[src/rtl/warp_fetcher_pkg.sv]
// Shared types for the multi-warp instruction fetcher.
//   warp_state_t                 - scheduler-side per-warp state
//   fetcher_state_t              - fetch status reported to the decoder
//   instruction_t                - one instruction word
//   instruction_memory_address_t - instruction memory address / PC
//   fetch_slot_state_t           - internal per-warp fetch slot state
// `NUM_WARPS supplies the default warp count when not set on the command line.
`ifndef NUM_WARPS
`define NUM_WARPS 4
`endif

package warp_fetcher_pkg;

  typedef enum logic [2:0] {
    WARP_IDLE    = 3'd0,
    WARP_FETCH   = 3'd1,
    WARP_DECODE  = 3'd2,
    WARP_REQUEST = 3'd3,
    WARP_WAIT    = 3'd4,
    WARP_EXECUTE = 3'd5,
    WARP_UPDATE  = 3'd6,
    WARP_DONE    = 3'd7
  } warp_state_t;

  typedef enum logic [1:0] {
    FETCHER_IDLE     = 2'd0,
    FETCHER_FETCHING = 2'd1,
    FETCHER_DONE     = 2'd2
  } fetcher_state_t;

  typedef logic [31:0] instruction_t;
  typedef logic [15:0] instruction_memory_address_t;

  typedef enum logic [1:0] {
    SLOT_IDLE = 2'd0,
    SLOT_PEND = 2'd1,
    SLOT_BUSY = 2'd2,
    SLOT_DONE = 2'd3
  } fetch_slot_state_t;

endpackage

[src/rtl/warp_fetcher_rr_arbiter.sv]
// Round-robin arbiter for the shared instruction-memory read channel.
// Ports:
//   clk, reset  - clock, async active-low reset (pointer -> 0)
//   req         - one request bit per warp
//   en          - arbitration allowed this cycle (channel free)
//   gnt         - one-hot grant (only meaningful while en)
//   gnt_idx     - index of the granted warp
//   gnt_valid   - a grant is issued this cycle
// The pointer advances past the winner only when a grant is actually issued.
module warp_fetcher_rr_arbiter #(
  parameter int NUM_WARPS     = 4,
  parameter int WARP_ID_WIDTH = $clog2(NUM_WARPS)
) (
  input  logic                     clk,
  input  logic                     reset,
  input  logic [NUM_WARPS-1:0]     req,
  input  logic                     en,
  output logic [NUM_WARPS-1:0]     gnt,
  output logic [WARP_ID_WIDTH-1:0] gnt_idx,
  output logic                     gnt_valid
);

  logic [WARP_ID_WIDTH-1:0] ptr_q;

  // Scan from the pointer upward, wrapping, and take the first requester.
  always_comb begin
    int k;
    k         = 0;
    gnt       = '0;
    gnt_idx   = '0;
    gnt_valid = 1'b0;
    for (int i = 0; i < NUM_WARPS; i++) begin
      k = int'(ptr_q) + i;
      if (k >= NUM_WARPS) k = k - NUM_WARPS;
      if (en && !gnt_valid && req[k]) begin
        gnt_valid = 1'b1;
        gnt[k]    = 1'b1;
        gnt_idx   = WARP_ID_WIDTH'(k);
      end
    end
  end

  always_ff @(posedge clk or negedge reset) begin
    if (!reset) begin
      ptr_q <= '0;
    end else if (gnt_valid) begin
      if (gnt_idx == WARP_ID_WIDTH'(NUM_WARPS - 1)) ptr_q <= '0;
      else                                          ptr_q <= gnt_idx + WARP_ID_WIDTH'(1);
    end
  end

endmodule

[src/rtl/warp_fetcher.sv]
// Multi-warp instruction fetch unit: NUM_WARPS per-warp fetch slots share one
// instruction-memory read channel with a single transaction in flight.
// Ports:
//   clk, reset                    - clock, async active-low reset
//   warp_state[w], pc[w]          - per-warp scheduler state and program counter
//   instruction_mem_read_ready    - memory response valid this cycle
//   instruction_mem_read_data     - memory response data
//   instruction_mem_read_valid    - request pending (held until ready)
//   instruction_mem_read_address  - request address (stable while valid)
//   fetcher_state[w]              - IDLE / FETCHING / DONE per warp
//   instruction[w]                - last instruction fetched for warp w
// Optional macro FETCHER_REUSE_EN: per-warp single-entry tag; a fetch of the
// same address as the warp's last completed fetch finishes without memory.
module warp_fetcher
  import warp_fetcher_pkg::*;
#(
  parameter int NUM_WARPS = `NUM_WARPS
) (
  input  logic                                        clk,
  input  logic                                        reset,
  input  warp_state_t                 [NUM_WARPS-1:0] warp_state,
  input  instruction_memory_address_t [NUM_WARPS-1:0] pc,
  input  logic                                        instruction_mem_read_ready,
  input  instruction_t                                instruction_mem_read_data,
  output logic                                        instruction_mem_read_valid,
  output instruction_memory_address_t                 instruction_mem_read_address,
  output fetcher_state_t              [NUM_WARPS-1:0] fetcher_state,
  output instruction_t                [NUM_WARPS-1:0] instruction
);

  localparam int WARP_ID_WIDTH = $clog2(NUM_WARPS);

  fetch_slot_state_t           slot_q [NUM_WARPS];
  instruction_memory_address_t pc_q   [NUM_WARPS];

  logic [NUM_WARPS-1:0]     req;
  logic [NUM_WARPS-1:0]     gnt;
  logic [NUM_WARPS-1:0]     hit;
  logic [WARP_ID_WIDTH-1:0] gnt_idx;
  logic                     gnt_valid;
  logic                     mem_done;

  // Only the single BUSY warp can be the target of a completion.
  assign mem_done = instruction_mem_read_valid && instruction_mem_read_ready;

`ifdef FETCHER_REUSE_EN
  instruction_memory_address_t tag_addr_q  [NUM_WARPS];
  logic [NUM_WARPS-1:0]        tag_valid_q;

  always_comb begin
    hit = '0;
    for (int w = 0; w < NUM_WARPS; w++)
      hit[w] = tag_valid_q[w] && (pc[w] == tag_addr_q[w]);
  end

  always_ff @(posedge clk or negedge reset) begin
    if (!reset) begin
      tag_valid_q <= '0;
      for (int w = 0; w < NUM_WARPS; w++) tag_addr_q[w] <= '0;
    end else begin
      for (int w = 0; w < NUM_WARPS; w++) begin
        if (slot_q[w] == SLOT_BUSY && mem_done) begin
          tag_valid_q[w] <= 1'b1;
          tag_addr_q[w]  <= pc_q[w];
        end
      end
    end
  end
`else
  assign hit = '0;
`endif

  // Eligibility comes from registered state, so a warp entering PEND on the
  // same edge as a grant decision waits until the following cycle.
  always_comb begin
    req = '0;
    for (int w = 0; w < NUM_WARPS; w++) req[w] = (slot_q[w] == SLOT_PEND);
  end

  warp_fetcher_rr_arbiter #(
    .NUM_WARPS     (NUM_WARPS),
    .WARP_ID_WIDTH (WARP_ID_WIDTH)
  ) u_arb (
    .clk       (clk),
    .reset     (reset),
    .req       (req),
    .en        (!instruction_mem_read_valid),
    .gnt       (gnt),
    .gnt_idx   (gnt_idx),
    .gnt_valid (gnt_valid)
  );

  always_ff @(posedge clk or negedge reset) begin
    if (!reset) begin
      for (int w = 0; w < NUM_WARPS; w++) begin
        slot_q[w]      <= SLOT_IDLE;
        pc_q[w]        <= '0;
        instruction[w] <= '0;
      end
    end else begin
      for (int w = 0; w < NUM_WARPS; w++) begin
        case (slot_q[w])
          SLOT_IDLE: if (warp_state[w] == WARP_FETCH) begin
            pc_q[w]   <= pc[w];
            slot_q[w] <= hit[w] ? SLOT_DONE : SLOT_PEND;
          end
          SLOT_PEND: if (gnt[w]) slot_q[w] <= SLOT_BUSY;
          SLOT_BUSY: if (mem_done) begin
            instruction[w] <= instruction_mem_read_data;
            slot_q[w]      <= SLOT_DONE;
          end
          SLOT_DONE: if (warp_state[w] == WARP_DECODE) slot_q[w] <= SLOT_IDLE;
          default:   slot_q[w] <= SLOT_IDLE;
        endcase
      end
    end
  end

  // Completion drops valid; the arbiter is only enabled while valid is low,
  // which guarantees at least one idle cycle between transactions.
  always_ff @(posedge clk or negedge reset) begin
    if (!reset) begin
      instruction_mem_read_valid   <= 1'b0;
      instruction_mem_read_address <= '0;
    end else if (instruction_mem_read_valid) begin
      if (instruction_mem_read_ready) instruction_mem_read_valid <= 1'b0;
    end else if (gnt_valid) begin
      instruction_mem_read_valid   <= 1'b1;
      instruction_mem_read_address <= pc_q[gnt_idx];
    end
  end

  always_comb begin
    for (int w = 0; w < NUM_WARPS; w++) begin
      case (slot_q[w])
        SLOT_PEND, SLOT_BUSY: fetcher_state[w] = FETCHER_FETCHING;
        SLOT_DONE:            fetcher_state[w] = FETCHER_DONE;
        default:              fetcher_state[w] = FETCHER_IDLE;
      endcase
    end
  end

endmodule
[config.mk]
export PLATFORM = ihp-sg13g2
export DESIGN_NAME = warp_fetcher
export DESIGN_NICKNAME = d
export VERILOG_FILES = /design/src/rtl/warp_fetcher_pkg.sv /design/src/rtl/warp_fetcher_rr_arbiter.sv /design/src/rtl/warp_fetcher.sv
export SDC_FILE = /design/constraint.sdc
export NUM_CORES = 1
export LEC_CHECK = 0
export BUFFER_PORTS_ARGS = -buffer_cell sg13g2_buf_2
export CAP_MARGIN = 40
export CELL_PAD_IN_SITES_DETAIL_PLACEMENT = 0
export CELL_PAD_IN_SITES_GLOBAL_PLACEMENT = 1
export CORE_UTILIZATION = 44
export DETAILED_ROUTE_END_ITERATION = 7
export HOLD_SLACK_MARGIN = 0.03
export PLACE_DENSITY_LB_ADDON = 0.1
export SLEW_MARGIN = 30
export SYNTH_ARGS = -nofsm -noshare
export SYNTH_HDL_FRONTEND = slang
export SYNTH_SLANG_ARGS = --single-unit
[constraint.sdc]
create_clock -name clk -period 2.4 [get_ports clk]
set_clock_uncertainty 0.1 [all_clocks]
set_input_delay 0.24 -clock clk [delete_from_list [all_inputs] [get_ports clk]]
set_output_delay 0.24 -clock clk [all_outputs]
set_load 0.02 [all_outputs]
==> impl_metrics.yaml, run 1 <==
run_status:
  status: "completed"
global_route:
  antenna_found_initial: 0
  grt_pass1_wl_mm: 55.1
  grt_max_degree: 9
  grt_usage: 0.0885
  grt_pass1_vias: 7422
  grt_overflow: 0
floorplanning:
  well_tap_count: 0
  initial_utilization: 0.445
  die-area_um2: 54400
  num_rows: 52
  chipWidth_um: 233
  ioPinCount: 264
  fp.coreArea_um2: 38900
  die_y_um: 233
yosys:
  synth_top_area_frac: 0.620
  synth_cells: 763
  synth_area_um2: 17300
  synth-main-ff-cell: "dfrbpq_1"
  syn_nets: 874
  synth-seq-cells: 219
  ys_warn_count: 1
  synth_cell_types: 35
  synth_top_cell_by_area: "dfrbpq_1"
  ys_seq_area_frac: 0.620
  yosys-top-cells-area: "dfrbpq_1, mux2_1, o21ai_1, nand2_1, inv_1"
  syn_avg_cell_area_um2: 22.7
timing:
  drv_slew: 0
  max_freq_ghz: 0.474
  finalSetupViolations: 0
  slew_headroom: 0.755
  setup_slack_ps: 292
  fin_tns_setup_ps: 0
  fin_crit_sh: 0.878
  holdWs_ps: 54.6
  hold_viol: 0
  worst_pin_slew_ps: 614
  min_period_ps: 2110
  rsz0062_at_grt: "no"
  drv_fanout: 0
power:
  power_leakage_nw: 1210
  total_power_mw: 16.2
  ir_drop_mv: 13.8
  power_density_nw_per_um2: 721
placement:
  dp_cells: 1074
  portBuffers: 263
  place_area_um2: 19900
  gp_congestion: 0.509
  post-dp-hpwl_mm: 29.4
  dp_slack_ps: 314
job:
  drv_cap: 0
final_layout:
  nets: 1289
  layout-drive-gt1-share: 0.272
  fin_util: 0.577
  antenna_cells: 0
  final_cell_mix: "buf_2, dfrbpq_1, mux2_1"
  finalNonFillerCells: 1177
  syn2layout_area_growth_pct: 29.5
  design_area_um2: 22400
  layout_commonest_cell: "buf_2"
detailed_routing:
  ant_nets: 0
  drcViolationCount: 0
  wl_mm: 37.2
  viasPerCell: 5.70
  dr.pass1.iters: 4
  num_vias: 6714
  post_drt_wl_per_cell_um: 31.6
  drt_iter0_drc: 327
worst_setup_path:
  r2r_slack_ps: 290
  cp_max_fo: 8
  start_kind: "register"
  critical_path_class: "register to register"
  critPathCaptureType: "register"
  crit_required_ps: 2460
  cp_data_arrival_time_ps: 2170
min_path:
  worstHoldPathType: "primary input to register"
clock_tree:
  cts_tree: "built"
  clk_path_buf_depth: 3
  clock_latency_ps: 300
  post-cts-setup-buffers: 0
  cts.sinks: 219
  path_clk_slew_ps: 30
  cts_buffers: 33
  cts_max_level: 2
  root_buffer: "buf_8"
==> cells in the mapped netlist (5+ instances only) <==
library cell    n
nor4_1          5
a221oi_1       17
mux2_1        181
nand2_1        61
dfrbpq_1      219
nor2_1         24
o21ai_1        60
buf_2           5
buf_4           6
nor3_1         11
buf_1          31
nand2b_1        5
inv_1          75
and2_1          6
a21oi_1        12
==> area by class of cell <==
cell class | count | area [um^2]
flip-flops and latches | 219 | 10700
repair buffers | 429 | 4260
inverters | 76 | 415
multi-input cells | 419 | 5570
clock buffers | 34 | 1430
fillers | 1981 | 16500
==> power by group <==
part / switching, mW / internal (mW)
combinational: 2.60 / 2.55
clock: 1.02 / 1.90
sequential: 0.626 / 7.47
total: 4.24 / 11.9
==> per-layer routing <==
metal	vias up	part of all wire	global-route usage	routed length, um
Metal1	3611	-	-	-
Metal2	3044	0.49	0.196	18100
Metal3	59	0.50	0.160	18700
Metal4	0	0.0094	0	349
Metal5	-	0	0	0
==> flip-flops by register name, summed over array words and instances (netlist names) <==
register                      flops
instruction                     128
instruction_mem_read_address     16
instruction_mem_read_valid        1
pc_q                             64
slot_q                            8
u_arb.ptr_q                       2
==> path summary, 6_finish.rpt <==
kind                                              endpoint  depth (start not counted)       from
hold reg to reg                                   pc_q[37]                          2   pc_q[37]
setup / recovery           instruction_mem_read_address[0]                         10  slot_q[0]
setup reg to reg           instruction_mem_read_address[0]                         10  slot_q[0]
min in group asynchronous                         pc_q[57]                          1      reset
hold / removal                                     pc_q[2]                          3     pc[50]
max in group asynchronous                  instruction[91]                          4      reset
==> critical path, stage by stage, from the launching register on <==
cell	delay, ps
dfrbpq_1	250
nor2b_2	210
nor3_2	90
a221oi_1	190
or3_1	140
nand3_1	90
a22oi_1	90
buf_1	200
buf_1	250
mux2_1	210
a221oi_1	140
==> cell families (layout without fill, tap and decap cells) <==
logic type	count (synthesis)	count (layout)	share of synthesized area
DFF	219	219	0.620
and+or+nand+nor	136	136	0.0664
muxes	184	184	0.196
AOI/OAI and AO/OA	97	97	0.0577
buffers and inverters	125	539	0.0580
xor gates and xnor gates	2	2	0.00168
==> timing repair <==
action / CTS / global route
resized for setup: 0 / 0
hold buffers: 65 / 4
endpoints found under the hold margin: 65 / 5
Power figures use the tool's default switching activity.
==> run 2, diff against run 1 <==
--- a/config.mk
+++ b/config.mk
@@ -9,6 +9,7 @@
 export CAP_MARGIN = 40
 export CELL_PAD_IN_SITES_DETAIL_PLACEMENT = 0
 export CELL_PAD_IN_SITES_GLOBAL_PLACEMENT = 1
+export CORE_ASPECT_RATIO = 0.7
 export CORE_UTILIZATION = 44
 export DETAILED_ROUTE_END_ITERATION = 7
 export HOLD_SLACK_MARGIN = 0.03
==> run 2 against run 1 <==
Net effect:
- critical path depth did not move
- cell count grew 0.76%
- maximum frequency grew 2.1%
- wire length increased by 2.1%
- sequential cell count is the same
- setup slack gained 44 ps
- largest cell class unchanged
==> impl_metrics.yaml, run 2 (synthesis gave the netlist of run 1 again) <==
run_status:
  status: "completed"
clock_tree:
  cts_resized: 0
  cts.sinks: 219
  clock_latency_ps: 300
  root_buffer: "buf_8"
  cts_buffers: 33
  clk_path_buf_depth: 3
  post-cts-setup-buffers: 0
  cts_tree: "built"
  path_clk_slew_ps: 30
  cts_max_level: 2
timing:
  slew_headroom: 0.807
  worst_pin_slew_ps: 484
  rsz0062_at_grt: "no"
  holdWs_ps: 57.6
  fin_tns_setup_ps: 0
  max_freq_ghz: 0.484
  drv_slew: 0
  drv_fanout: 0
  hold_viol: 0
  fin_crit_sh: 0.860
  min_period_ps: 2060
  finalSetupViolations: 0
placement:
  dp_cells: 1076
  gp_congestion: 0.546
  post-dp-hpwl_mm: 29.7
  portBuffers: 263
worst_setup_path:
  cp_data_arrival_time_ps: 2120
  crit_required_ps: 2450
  critical_path_class: "register to register"
  r2r_slack_ps: 340
  cp_max_fo: 8
  r2r_cells: 10
  crit_path_max_incr_delay_ps: 260
  start_kind: "register"
  r2r-start: "slot_q[0]"
  crit_family: "compound AO/OA/AOI/OAI gates"
  path_buf_inv: 2
  reg2reg_to: "instruction_mem_read_address[11]"
  critPathCaptureType: "register"
  cp_cell_sequence: "nor2b_2 -> nor2_1 -> o21ai_1 -> a21o_1 -> nand3_1 -> a22oi_1 -> buf_8 -> buf_1 -> mux2_1 -> a221oi_1"
  crit_slowest_cell: "dfrbpq_1"
floorplanning:
  num_rows: 43
  well_tap_count: 0
  die_y_um: 201
  die-area_um2: 54700
  initial_utilization: 0.450
  ioPinCount: 264
  fp.coreArea_um2: 38500
  chipWidth_um: 272
final_layout:
  reg_top3: "instruction (128), pc_q (64), instruction_mem_read_address (16)"
  nets: 1298
  top_register: "instruction"
  layout_commonest_cell: "buf_2"
  multi_input_area_um2: 5570
  regArea_um2: 10700
  final_cell_mix: "buf_2, dfrbpq_1, mux2_1"
  antenna_cells: 0
  layout-drive-gt1-share: 0.270
  largest_reg_flops: 128
  finalNonFillerCells: 1186
  syn2layout_area_growth_pct: 30.3
  fill_cells: 1938
power:
  power_density_nw_per_um2: 719
  ir_drop_mv: 7.59
  power_leakage_nw: 1180
global_route:
  grt_max_degree: 9
  grt_pass1_wl_mm: 56.0
  grt_pass1_vias: 7760
  antenna_found_initial: 0
  grt_usage: 0.0884
  grt_overflow: 0
detailed_routing:
  drt_iter0_drc: 238
  metal4_length_um: 414
  dr.pass1.iters: 4
  viasPerCell: 5.84
  ant_nets: 0
  post_drt_wl_per_cell_um: 32.0
  num_vias: 6922
  wl_metal3_mm: 17.3
  wl_mm: 38.0
  drcViolationCount: 0
  wl_metal2_mm: 20.2
min_path:
  min-delay-start: "pc[28]"
  worstHoldPathCells: 3
  worstHoldPathType: "primary input to register"
  min_to: "pc_q[44]"
job:
  drv_cap: 0
-- run 2: cell types whose count changed in the layout (fill, tap and decap cells not counted) --
| cell | previous run | this run |
|---|---|---|
| buf_8 | 6 | 7 |
| dlygate4sd3_1 | 69 | 76 |
| buf_2 | 272 | 273 |
| buf_1 | 85 | 87 |
| buf_4 | 2 | 0 |
-- run 2: how the worst max path moves through the flow --
stage / start / end / slack, ps / cells after the start
2_1_floorplan: slot_q[0] / instruction_mem_read_address[10] / 700 / 11
3_3_place_gp: slot_q[0] / instruction_mem_read_address[10] / 410 / 10
3_5_place_dp: slot_q[0] / instruction_mem_read_address[11] / 360 / 10
4_1_cts: slot_q[0] / instruction_mem_read_address[11] / 350 / 10
5_1_grt: slot_q[0] / instruction_mem_read_address[7] / 180 / 10
6_report: slot_q[0] / instruction_mem_read_address[11] / 340 / 10
-- run 2: what timing repair did --
| action | CTS | global route |
|---|---|---|
| endpoints found under the hold margin | 69 | 16 |
| hold buffers | 67 | 9 |
| endpoints found under the setup margin | 0 | 0 |
-- run 2: routing by layer --
metal	up-vias	share of wire	GRT usage
Metal5	-	0	0
Metal4	0	0.011	0
Metal3	56	0.46	0.149
Metal2	3237	0.53	0.211
Metal1	3629	-	-
-- run 2: power breakdown --
group | switching, mW | internal (mW) | total, mW
clock | 1.03 | 1.90 | 2.92
sequential | 0.628 | 7.47 | 8.10
combinational | 2.61 | 2.57 | 5.18
-- run 2: cell type report --
type,count,share of cell area
flip-flops and latches,219,0.476
multi-input cells,419,0.247
repair buffers,438,0.195
clock buffers,34,0.0636
inverters,76,0.0184
-- run 2: worst reg2reg max path: stages, from the launching register on --
cell and delay [ps]:
dfrbpq_1 260, nor2b_2 210, nor2_1 70, o21ai_1 170, a21o_1 190, nand3_1 90, a22oi_1 130, buf_8 120
buf_1 210, mux2_1 220, a221oi_1 150
-- run 2: metrics by stage --
step	power, mW	instance area, um^2	utilization	setup slack [ps]
after floorplan	11.6	17300	-	698
after global placement	13.3	19900	0.517	411
after detailed placement	13.3	19900	0.517	363
after CTS	16.3	22400	0.582	347
after global routing	16.9	22500	0.586	179
final	16.2	22500	0.586	336
==> run 3, diff against run 2 <==
--- a/config.mk
+++ b/config.mk
@@ -12,8 +12,8 @@
 export CORE_ASPECT_RATIO = 0.7
 export CORE_UTILIZATION = 44
 export DETAILED_ROUTE_END_ITERATION = 7
-export HOLD_SLACK_MARGIN = 0.03
 export PLACE_DENSITY_LB_ADDON = 0.1
+export SETUP_SLACK_MARGIN = 0.4
 export SLEW_MARGIN = 30
 export SYNTH_ARGS = -nofsm -noshare
 export SYNTH_HDL_FRONTEND = slang
==> run 3 against run 2 <==
Net effect:
- clock-buffer cell count stayed put
- sequential share of layout area is 1.3 points higher
- via count is 1.5% lower
- clock power hardly changed
- critical path depth is 1 higher
- global-route usage is 0.15 points lower
- register-to-register slack better by 170 ps
- maximum frequency is 8.7% higher
- critical endpoint is now instruction_mem_read_address[14]
==> impl_metrics.yaml, run 3 (synthesis gave the netlist of run 1 again) <==
detailed_routing:
  num_vias: 6818
  wl_mm: 37.6
  dr.pass1.iters: 4
  viasPerCell: 5.91
  post_drt_wl_per_cell_um: 32.6
  drt_iter0_drc: 226
  drcViolationCount: 0
  ant_nets: 0
worst_setup_path:
  critPathCaptureType: "register"
  start_kind: "register"
  r2r_slack_ps: 500
  critical_path_class: "register to register"
  cp_cell_sequence: "nand2b_2 -> mux2_1 -> nand4_1 -> buf_2 -> a21o_1 -> nand3_1 -> a22oi_1 -> buf_8 -> buf_2 -> mux2_1 -> a221oi_1"
  reg2reg_to: "instruction_mem_read_address[14]"
  crit_path_max_incr_delay_ps: 230
  cp_data_arrival_time_ps: 1950
  cp_max_fo: 8
  crit_slowest_cell: "dfrbpq_1"
  r2r-start: "slot_q[3]"
  crit_required_ps: 2450
  r2r_cells: 11
final_layout:
  fill_cells: 1994
  syn2layout_area_growth_pct: 26.9
  layout_commonest_cell: "buf_2"
  regArea_um2: 10700
  multi_input_area_um2: 5590
  layout-drive-gt1-share: 0.289
  antenna_cells: 0
  final_cell_mix: "buf_2, dfrbpq_1, mux2_1"
  fin_util: 0.571
  largest_reg_flops: 128
  reg_top3: "instruction (128), pc_q (64), instruction_mem_read_address (16)"
  top_register: "instruction"
  nets: 1266
floorplanning:
  fp.coreArea_um2: 38500
  ioPinCount: 264
  chipWidth_um: 272
  initial_utilization: 0.450
  num_rows: 43
  die-area_um2: 54700
  well_tap_count: 0
  die_y_um: 201
clock_tree:
  cts_tree: "built"
  cts.sinks: 219
  clk_path_buf_depth: 3
  root_buffer: "buf_8"
  clock_latency_ps: 300
  cts_max_level: 2
  path_clk_slew_ps: 30
  cts_buffers: 33
global_route:
  grt_max_degree: 9
  grt_usage: 0.0869
  grt_pass1_vias: 7587
  grt_pass1_wl_mm: 54.8
  antenna_found_initial: 0
  grt_overflow: 0
power:
  p_int_mw: 12.0
  p_clk_frac: 0.180
  power_leakage_nw: 1190
  ir_drop_mv: 15.1
  power_density_nw_per_um2: 740
  seq_power_share: 0.499
  power.switching_mw: 4.28
  total_power_mw: 16.2
  p_comb_frac: 0.321
  switching_share: 0.264
min_path:
  worstHoldPathCells: 3
  min_to: "pc_q[8]"
  worstHoldPathType: "primary input to register"
  min-delay-start: "pc[56]"
timing:
  fin_crit_sh: 0.791
  fin_tns_setup_ps: 0
  hold_viol: 0
  worst_pin_slew_ps: 491
  min_period_ps: 1900
  rsz0062_at_grt: "yes"
  slew_headroom: 0.804
  max_freq_ghz: 0.527
  finalSetupViolations: 0
  drv_slew: 0
  holdWs_ps: 20.9
  drv_fanout: 0
placement:
  portBuffers: 263
  post-dp-hpwl_mm: 29.7
  gp_congestion: 0.546
job:
  drv_cap: 0
run_status:
  status: "completed"
[run 3: layer usage]
| layer | wire length (um) | GRT usage |
|---|---|---|
| Metal2 | 19800 | 0.206 |
| Metal3 | 17300 | 0.147 |
| Metal5 | 7 | 0 |
| Metal4 | 469 | 0 |
[run 3: how the worst max path moves through the flow]
stage                   start                                to  slack (ps)  depth (start not counted)
floorplan           slot_q[0]  instruction_mem_read_address[10]         700                         11
global placement    slot_q[0]  instruction_mem_read_address[10]         410                         10
detailed placement  slot_q[0]  instruction_mem_read_address[11]         360                         10
CTS                 slot_q[0]  instruction_mem_read_address[11]         440                         10
global route        slot_q[0]  instruction_mem_read_address[14]         360                         10
finish              slot_q[3]  instruction_mem_read_address[14]         500                         11
[run 3: cell type report]
class | instances | share of cell area
timing repair buffer | 406 | 0.172
multi-input combinational | 419 | 0.255
clock buffer | 34 | 0.0653
inverter | 76 | 0.0189
sequential | 219 | 0.489
[run 3: power groups by stage]
| stage | clock [mW] | sequential, mW | combinational [mW] |
|---|---|---|---|
| after floorplan | 0 | 8.60 | 2.97 |
| after global placement | 0 | 8.14 | 5.13 |
| after detailed placement | 0 | 8.14 | 5.15 |
| after CTS | 2.96 | 8.12 | 5.20 |
| after global routing | 3.08 | 8.25 | 5.63 |
| final | 2.92 | 8.11 | 5.22 |
[run 3: stage by stage]
| stage | instance area, um^2 | cells | worst slack (ps) |
|---|---|---|---|
| final | 22000 | 1154 | 502 |
| after global routing | 22000 | 1154 | 361 |
| after CTS | 21800 | 1138 | 435 |
| after detailed placement | 19900 | 1076 | 363 |
| after global placement | 19900 | 1076 | 411 |
| after floorplan | 17300 | 763 | 698 |
[run 3: repair_timing]
action	4_1_cts	5_1_grt
pin swaps	0	5
endpoints found under the setup margin	11	16
resized for setup	3	10
hold buffers	28	4
endpoints found under the hold margin	28	4
setup buffers	0	12
[run 3: worst max-delay path: cells and delay by family, from the launching register on]
kind            cells  cell delay (ps)
compound gates      3              410
buf+inv             3              350
flops               1              230
mux                 2              320
simple gates        3              310
